===== src/rtl/restoring_divider.sv =====
`default_nettype none
// ============================================================================
// Module   : restoring_divider
// Brief    : Sequential shift-subtract divider, one quotient bit per 2 cycles.
//            Define DIV_SIGNED_EN for two's-complement operands and results.
// Revision : 1.0 - initial release
// ============================================================================
module restoring_divider #(
    parameter int WIDTH = 8
) (
    input  logic             clk,
    input  logic             rst_n,
    input  logic             start,
    input  logic [WIDTH-1:0] dividend,
    input  logic [WIDTH-1:0] divisor,
    output logic             busy,
    output logic             done,
    output logic [WIDTH-1:0] quotient,
    output logic [WIDTH-1:0] remainder,
    output logic             div_by_zero
);

    localparam int CNT_W = $clog2(WIDTH) + 1;

    typedef enum logic [2:0] {
        S_IDLE     = 3'd0,
        S_LOAD     = 3'd1,
        S_SHIFT    = 3'd2,
        S_SUBTRACT = 3'd3,
        S_DONE     = 3'd4
    } state_t;

    state_t             state_q, state_d;
    logic [WIDTH:0]     a_q;
    logic [WIDTH-1:0]   q_q;
    logic [WIDTH-1:0]   m_q;
    logic [CNT_W-1:0]   cnt_q;
    logic [WIDTH-1:0]   quot_q;
    logic [WIDTH-1:0]   rem_q;
    logic               dbz_q;

    logic [WIDTH:0]     w_diff;
    logic [WIDTH:0]     w_a_upd;
    logic [WIDTH-1:0]   w_q_upd;
    logic               w_last;
    logic [WIDTH-1:0]   w_mag_dvd;
    logic [WIDTH-1:0]   w_mag_dvs;
    logic [WIDTH-1:0]   w_dbz_rem;
    logic [WIDTH-1:0]   w_quot;
    logic [WIDTH-1:0]   w_rem;

    assign w_diff  = a_q - {1'b0, m_q};
    assign w_q_upd = {q_q[WIDTH-1:1], ~w_diff[WIDTH]};
    assign w_a_upd = w_diff[WIDTH] ? a_q : w_diff;
    assign w_last  = (cnt_q == CNT_W'(1));

`ifdef DIV_SIGNED_EN
    logic sn_q;
    logic sd_q;

    // Iterate on magnitudes; signs are reapplied only when results are written.
    assign w_mag_dvd = dividend[WIDTH-1] ? -dividend : dividend;
    assign w_mag_dvs = divisor[WIDTH-1]  ? -divisor  : divisor;
    assign w_dbz_rem = sn_q ? -q_q : q_q;
    assign w_quot    = (sn_q ^ sd_q) ? -w_q_upd : w_q_upd;
    assign w_rem     = sn_q ? -w_a_upd[WIDTH-1:0] : w_a_upd[WIDTH-1:0];

    always_ff @(posedge clk or negedge rst_n) begin
        if (!rst_n) begin
            sn_q <= 1'b0;
            sd_q <= 1'b0;
        end else if (state_q == S_IDLE && start) begin
            sn_q <= dividend[WIDTH-1];
            sd_q <= divisor[WIDTH-1];
        end
    end
`else
    assign w_mag_dvd = dividend;
    assign w_mag_dvs = divisor;
    assign w_dbz_rem = q_q;
    assign w_quot    = w_q_upd;
    assign w_rem     = w_a_upd[WIDTH-1:0];
`endif

    always_ff @(posedge clk or negedge rst_n) begin
        if (!rst_n) begin
            state_q <= S_IDLE;
        end else begin
            state_q <= state_d;
        end
    end

    always_comb begin
        state_d = state_q;
        busy    = 1'b1;
        done    = 1'b0;
        case (state_q)
            S_IDLE: begin
                busy = 1'b0;
                if (start) begin
                    state_d = S_LOAD;
                end
            end
            S_LOAD:     state_d = (m_q == '0) ? S_DONE : S_SHIFT;
            S_SHIFT:    state_d = S_SUBTRACT;
            S_SUBTRACT: state_d = w_last ? S_DONE : S_SHIFT;
            S_DONE: begin
                done    = 1'b1;
                state_d = S_IDLE;
            end
            default:    state_d = S_IDLE;
        endcase
    end

    always_ff @(posedge clk or negedge rst_n) begin
        if (!rst_n) begin
            a_q    <= '0;
            q_q    <= '0;
            m_q    <= '0;
            cnt_q  <= '0;
            quot_q <= '0;
            rem_q  <= '0;
            dbz_q  <= 1'b0;
        end else begin
            case (state_q)
                S_IDLE: begin
                    if (start) begin
                        q_q <= w_mag_dvd;
                        m_q <= w_mag_dvs;
                    end
                end
                S_LOAD: begin
                    a_q   <= '0;
                    cnt_q <= CNT_W'(WIDTH);
                    if (m_q == '0) begin
                        quot_q <= '1;
                        rem_q  <= w_dbz_rem;
                        dbz_q  <= 1'b1;
                    end
                end
                S_SHIFT: begin
                    a_q <= {a_q[WIDTH-1:0], q_q[WIDTH-1]};
                    q_q <= {q_q[WIDTH-2:0], 1'b0};
                end
                S_SUBTRACT: begin
                    a_q   <= w_a_upd;
                    q_q   <= w_q_upd;
                    cnt_q <= cnt_q - CNT_W'(1);
                    if (w_last) begin
                        quot_q <= w_quot;
                        rem_q  <= w_rem;
                        dbz_q  <= 1'b0;
                    end
                end
                default: ;
            endcase
        end
    end

    assign quotient    = quot_q;
    assign remainder   = rem_q;
    assign div_by_zero = dbz_q;

endmodule
`default_nettype wire


===== config.mk =====
export PLATFORM = asap7
export DESIGN_NAME = restoring_divider
export DESIGN_NICKNAME = d
export VERILOG_FILES = /design/src/rtl/restoring_divider.sv
export SDC_FILE = /design/constraint.sdc
export NUM_CORES = 1
export LEC_CHECK = 0
export BUFFER_PORTS_ARGS = -buffer_cell BUFx2_ASAP7_75t_R
export CAP_MARGIN = 20
export CORE_UTILIZATION = 55
export CORNER = TC
export CTS_BUF_LIST = BUFx4_ASAP7_75t_R BUFx8_ASAP7_75t_R
export DETAILED_ROUTE_END_ITERATION = 8
export PLACE_DENSITY = 0.8
export SLEW_MARGIN = 20
export SYNTH_ARGS = -nofsm -noshare
export SYNTH_HDL_FRONTEND = slang
export SYNTH_SLANG_ARGS = --single-unit

===== constraint.sdc =====
# times in ps, capacitances in fF
create_clock -name clk -period 390 [get_ports clk]
set_clock_uncertainty 10 [all_clocks]
set_input_delay 19.5 -clock clk [delete_from_list [all_inputs] [get_ports clk]]
set_output_delay 19.5 -clock clk [all_outputs]
set_load 2 [all_outputs]

==> metrics.cfg, run 1 <==
[global_routing]
grt_usage_pct=9.687
grt_pass1_vias=2901
grt.overflow.total=0
grt_pass1_wl_um=1390
grt_max_degree=50

[synthesis]
syn-cell-area_um2=42.20
async_reset_ff_share_pct=100.0
synthSimpleGateAreaFrac_pct=15.00
synth_warnings=1
ys_types=34
synth_compound_area_share_pct=27.09
ys_ff_latch=49
synthAdderAreaFrac_pct=2.211
netlist_instances=298
synth_comb_area_leader=compound AO/OA/AOI/OAI gates
synth_ff_type=DFFASRHQNx1
synth_top_area_share_pct=44.02
yosysSeqAreaShare_pct=44.02
synth_top_cell_by_area=DFFASRHQNx1
synth.area.top_cells=DFFASRHQNx1, OA21x2, AO21x1, INVx1, AOI22x1
synth-xor-area-share_pct=3.870
syn-mean-instance-area_um2=0.1416

[sta]
period_minus_slack_ps=385.1
slew_headroom_pct=30.65
fmax_mhz=2597
rsz0062_at_grt=true
setup_viol=0
setup-tns-final_ps=0
tightest_slew_ps=221.9
holdWs_ps=-0.1995
drv_slew=0
hold_viol=1
finalCritPeriodShare_pct=98.74

[detailed_routing]
antenna_left=0
drc=0
avgViaCountPerCell=6.789
wire_per_inst_um=1.822
wl_um=900
route.m4.wl_um=125
m2_length_um=307
wl_m3_um=446
firstDrtPassIters=4
dr_total_vias=3354
drt_iter0_drc=63

[clock_tree]
cts_max_level=2
cts_root_buf=BUFx4
ctsLongestPathBuffers=2
cts_tree=built
clkSinkCount=49
cts.clk_slew.worst_paths_ps=30
insertion_delay_ps=60
numCtsBuffers=5

[die]
die_area_um2=115.7
core_um2=75.12
ios=38
initial_core_util_pct=56.17
fp-row-count=32
die_y_um=10.76
die_x_um=10.76

[run_status]
status=complete, but fails checks
violations=negative hold slack

[setup_path]
cp_top_family=compound AO/OA/AOI/OAI gates
critPathCaptureType=register
critPathSlowestCell=DFFASRHQNx1
cp.arrival_ps=418
cp_cell_sequence=INVx1 > AND2x2 > FAx1 > INVx1 > FAx1 > AO21x1 > AO221x1 > NAND2x1 > XNOR2x2 > AND2x2 > XNOR2x2 > AO221x1
slowest_delay_ps=66
path_buf_inv=2
startpoint_type=register
cp_data_required_time_ps=423
worstSetupPathType=reg2reg
worstPathMaxFanout=2

[layout]
drive_gt1_share_pct=37.67
area_growth_pct=25.71
final_common_cell=BUFx2
nets=450
final_cell_mix=BUFx2, INVx1, DFFASRHQNx1, TIEHIx1, AO21x1
diodes=0

[power_and_ir_drop]
power_frac_seq_pct=26.5
power_frac_comb_pct=65.8
p_leak_nw=35.39
internal_power_uw=648.3
finalPower_mw=1.128
power_density_nw_per_um2=21270
p_switching_uw=480.0
ir_drop_uv=5016
p_sw_share_pct=42.54
p_clk_share_pct=7.7

[place]
place_congestion=0.6071
hpwlAfterDp_um=640.7
portBuffers=37

[worst_hold_path]
min_path_type=in2async

[job]
cap_violations=0

## cells in the mapped netlist (5+ instances only)
| cell | instances |
|---|---|
| AO21x1 | 31 |
| DFFASRHQNx1 | 49 |
| AO22x1 | 5 |
| AOI22x1 | 11 |
| OR3x1 | 12 |
| NOR2x1 | 6 |
| XNOR2x2 | 6 |
| AO221x1 | 10 |
| AND3x1 | 13 |
| OA21x2 | 28 |
| NAND2x1 | 10 |
| AND2x2 | 15 |
| INVx1 | 51 |
| BUFx2 | 8 |
## power groups by stage
stage,Combinational (mW),Sequential [mW],Clock [mW]
after global placement,0.693,0.302,0
after global routing,0.768,0.304,0.0925
after detailed placement,0.700,0.303,0
after floorplan,0.593,0.301,0
after CTS,0.708,0.298,0.0870
final,0.742,0.299,0.0874
## worst reg2reg max path, stage delays in order, from the launching register on
cell	delay, ps
DFFASRHQNx1	66
INVx1	16
AND2x2	24
FAx1	21
INVx1	22
FAx1	25
AO21x1	31
AO221x1	31
NAND2x1	15
XNOR2x2	35
AND2x2	20
XNOR2x2	29
AO221x1	24
## registers in the layout, indices dropped and copies added, names as in the netlist
register	count
a_q	9
q_q	8
m_q	8
cnt_q	4
remainder	8
state_q	3
quotient	8
div_by_zero	1
## logic make-up after synthesis
family,after synthesis
flip-flops,49
AO/OA/AOI/OAI,100
adder cells (fa/ha/maj),6
buffers and inverters,63
AND/OR/NAND/NOR,69
XOR/XNOR,10
other,1
## what timing repair did
item	in CTS	in global routing
hold endpoints to repair	64	2
hold buffers	28	2
setup buffers	0	4
gates resized for setup	0	0
endpoints found under the setup margin	0	1
## through the flow
stage | hold slack [ps] | std cells | worst slack (ps) | instance area [µm²] | util [%]
floorplan | -11.66 | 346 | 3.021 | 44.29 | -
global placement | 34.18 | 451 | 10.32 | 49.24 | 65.55
detailed placement | 34.30 | 451 | 3.807 | 49.24 | 65.55
CTS | 0.08676 | 487 | 1.960 | 52.37 | 69.72
global route | 0.4812 | 494 | -2.329 | 53.04 | 70.61
finish | -0.1995 | 494 | 4.917 | 53.04 | 70.61
## path summary, 6_finish.rpt
| path | startpoint | endpoint | slack [ps] | cells past startpoint |
|---|---|---|---|---|
| min in group clk | divisor[4] | m_q[4] | 2 | 4 |
| hold reg to reg | remainder[3] | remainder[3] | 46 | 1 |
| setup reg to reg | m_q[0] | a_q[7] | 5 | 12 |
| setup / recovery | m_q[0] | a_q[7] | 5 | 12 |
| max in group asynchronous | rst_n | remainder[3] | 320 | 2 |
| hold / removal | rst_n | quotient[2] | -0.2 | 2 |
## cell type report
type                       count  area [µm²]
fill                         407       22.07
tie                           49       2.143
tap                           64       1.866
clock inverter                 2      0.4082
inverter                      51       2.231
timing repair buffer          87       6.634
sequential                    49       18.57
multi-input combinational    186       20.50
clock buffer                   6      0.6853
## metal layers
layer	global-route usage [%]	part of all wire, %
M7	0	0
M6	0	0
M5	2.684	2.3
M4	3.013	14
M3	19.06	50
M2	22.81	34
Note: power is estimated with default switching activity, not from simulation.
==> run 2: changes to the inputs <==
Settings changed: CTS_CLUSTER_SIZE from default to 25, PLACE_DENSITY 0.8 to 0.78, SLEW_MARGIN 20 to default.
==> run 2 against run 1 <==
The run now ends clean. Critical path type unchanged. Highest routed layer unchanged. Worst hold slack improved by 2.7 ps. Register-to-register slack gained 5 ps. Clock-buffer cell count shrank 1. Routed wire length grew 1.1%.
==> metrics.cfg, run 2 (synthesis results as in run 1) <==
[sta]
hold_viol=0
setup_viol=0
finalCritPeriodShare_pct=97.39
period_minus_slack_ps=379.8
drv_slew=0
fmax_mhz=2633
slew_headroom_pct=33.96
tightest_slew_ps=211.3
rsz0062_at_grt=true
holdWs_ps=2.492

[worst_hold_path]
min_path_type=in2async

[global_routing]
grt.overflow.total=0
grt_pass1_vias=3073
grt_pass1_wl_um=1451
grt_usage_pct=9.996
grt_max_degree=50

[layout]
largest_register_ffs=9
area_growth_pct=26.16
drive_gt1_share_pct=38.62
fin_area_um2=53.23
regMostFlops=a_q
final_cell_mix=BUFx2, INVx1, DFFASRHQNx1, TIEHIx1, AO21x1
final_util_pct=70.87
final_common_cell=BUFx2
diodes=0
nets=455
final_cell_count_no_fill=499

[place]
dpl.cell_count=454
place_congestion=0.6019
hpwlAfterDp_um=656.2
dpl_cell_area_um2=49.50
portBuffers=37

[detailed_routing]
dr_total_vias=3290
antenna_left=0
route.m4.wl_um=125
drt_iter0_drc=110
avgViaCountPerCell=6.593
m2_length_um=306
wl_m3_um=449
firstDrtPassIters=4
wire_per_inst_um=1.824
wl_um=910
drc=0

[clock_tree]
clkSinkCount=49
cts.clk_slew.worst_paths_ps=30
cts_tree=built
insertion_delay_ps=59
cts_root_buf=BUFx4
cts_max_level=2
ctsLongestPathBuffers=2
numCtsBuffers=5
cts_resized=0

[die]
core_um2=75.12
die_y_um=10.76
fp-row-count=32
die_area_um2=115.7
initial_core_util_pct=56.17
ios=38
die_x_um=10.76

[power_and_ir_drop]
power_density_nw_per_um2=21250
ir_drop_uv=5356
finalPower_mw=1.131
p_leak_nw=35.64

[run_status]
status=complete, no violations

[setup_path]
cp.arrival_ps=416
critPathCaptureType=register
worstPathMaxFanout=12
startpoint_type=register
cp_data_required_time_ps=426
worstSetupPathType=reg2reg

[job]
cap_violations=0

[run 2: cell type report]
| class | count | area [µm²] |
|---|---|---|
| inverters | 51 | 2.231 |
| tie cells | 49 | 2.143 |
| fillers | 392 | 21.88 |
| well taps | 64 | 1.866 |
| clock inverters | 3 | 0.4520 |
| flip-flops and latches | 49 | 18.57 |
| clock buffers | 5 | 0.5103 |
| repair buffers | 93 | 7.130 |
| multi-input cells | 185 | 20.32 |
[run 2: power by group]
part / total [mW] / internal [mW] / leakage (nW) / switching, mW
combinational: 0.761 / 0.382 / 26.1 / 0.379
sequential: 0.292 / 0.244 / 8.69 / 0.0487
clock: 0.0782 / 0.0271 / 0.867 / 0.0511
total: 1.13 / 0.652 / 35.6 / 0.479
[run 2: worst paths after layout]
check / slack [ps] / cells past startpoint / from / end
worst max-delay path: 10 / 11 / m_q[0] / remainder[4]
worst min-delay path: 2 / 2 / rst_n / quotient[2]
worst max register to register: 10 / 11 / m_q[0] / remainder[4]
worst min register to register: 46 / 1 / remainder[2] / remainder[2]
max in group asynchronous: 324 / 2 / rst_n / a_q[6]
min in group clk: 4 / 4 / start / m_q[1]
[run 2: what timing repair did]
action                                  CTS  global route
setup buffers                             1             4
hold endpoints to repair                 64             3
endpoints found under the setup margin    1             9
pin swaps                                 0             9
hold buffers                             29             3
[run 2: layer usage]
layer / up-vias / share of wire, % / GRT usage, %
M7: - / 0 / 0
M6: 0 / 0 / 0
M5: 0 / 3.2 / 2.497
M4: 30 / 14 / 3.192
M3: 273 / 49 / 20.00
M2: 1743 / 34 / 23.32
M1: 1244 / - / -
[run 2: critical path, cell delays in order, from the launching register on]
cell	delay, ps
DFFASRHQNx1	63
INVx1	13
AND2x2	23
FAx1	25
MAJx2	33
OA211x2	28
OA31x2	32
XNOR2x2	51
BUFx3	27
AOI21x1	14
OA21x2	25
OA22x2	22
[run 2: through the flow]
stage / TNS (ps) / worst slack (ps)
floorplan: 0 / 3.021
global placement: 0 / 5.139
detailed placement: -0.08146 / -0.08146
CTS: 0 / 5.143
global route: -15.05 / -4.040
finish: 0 / 10.16
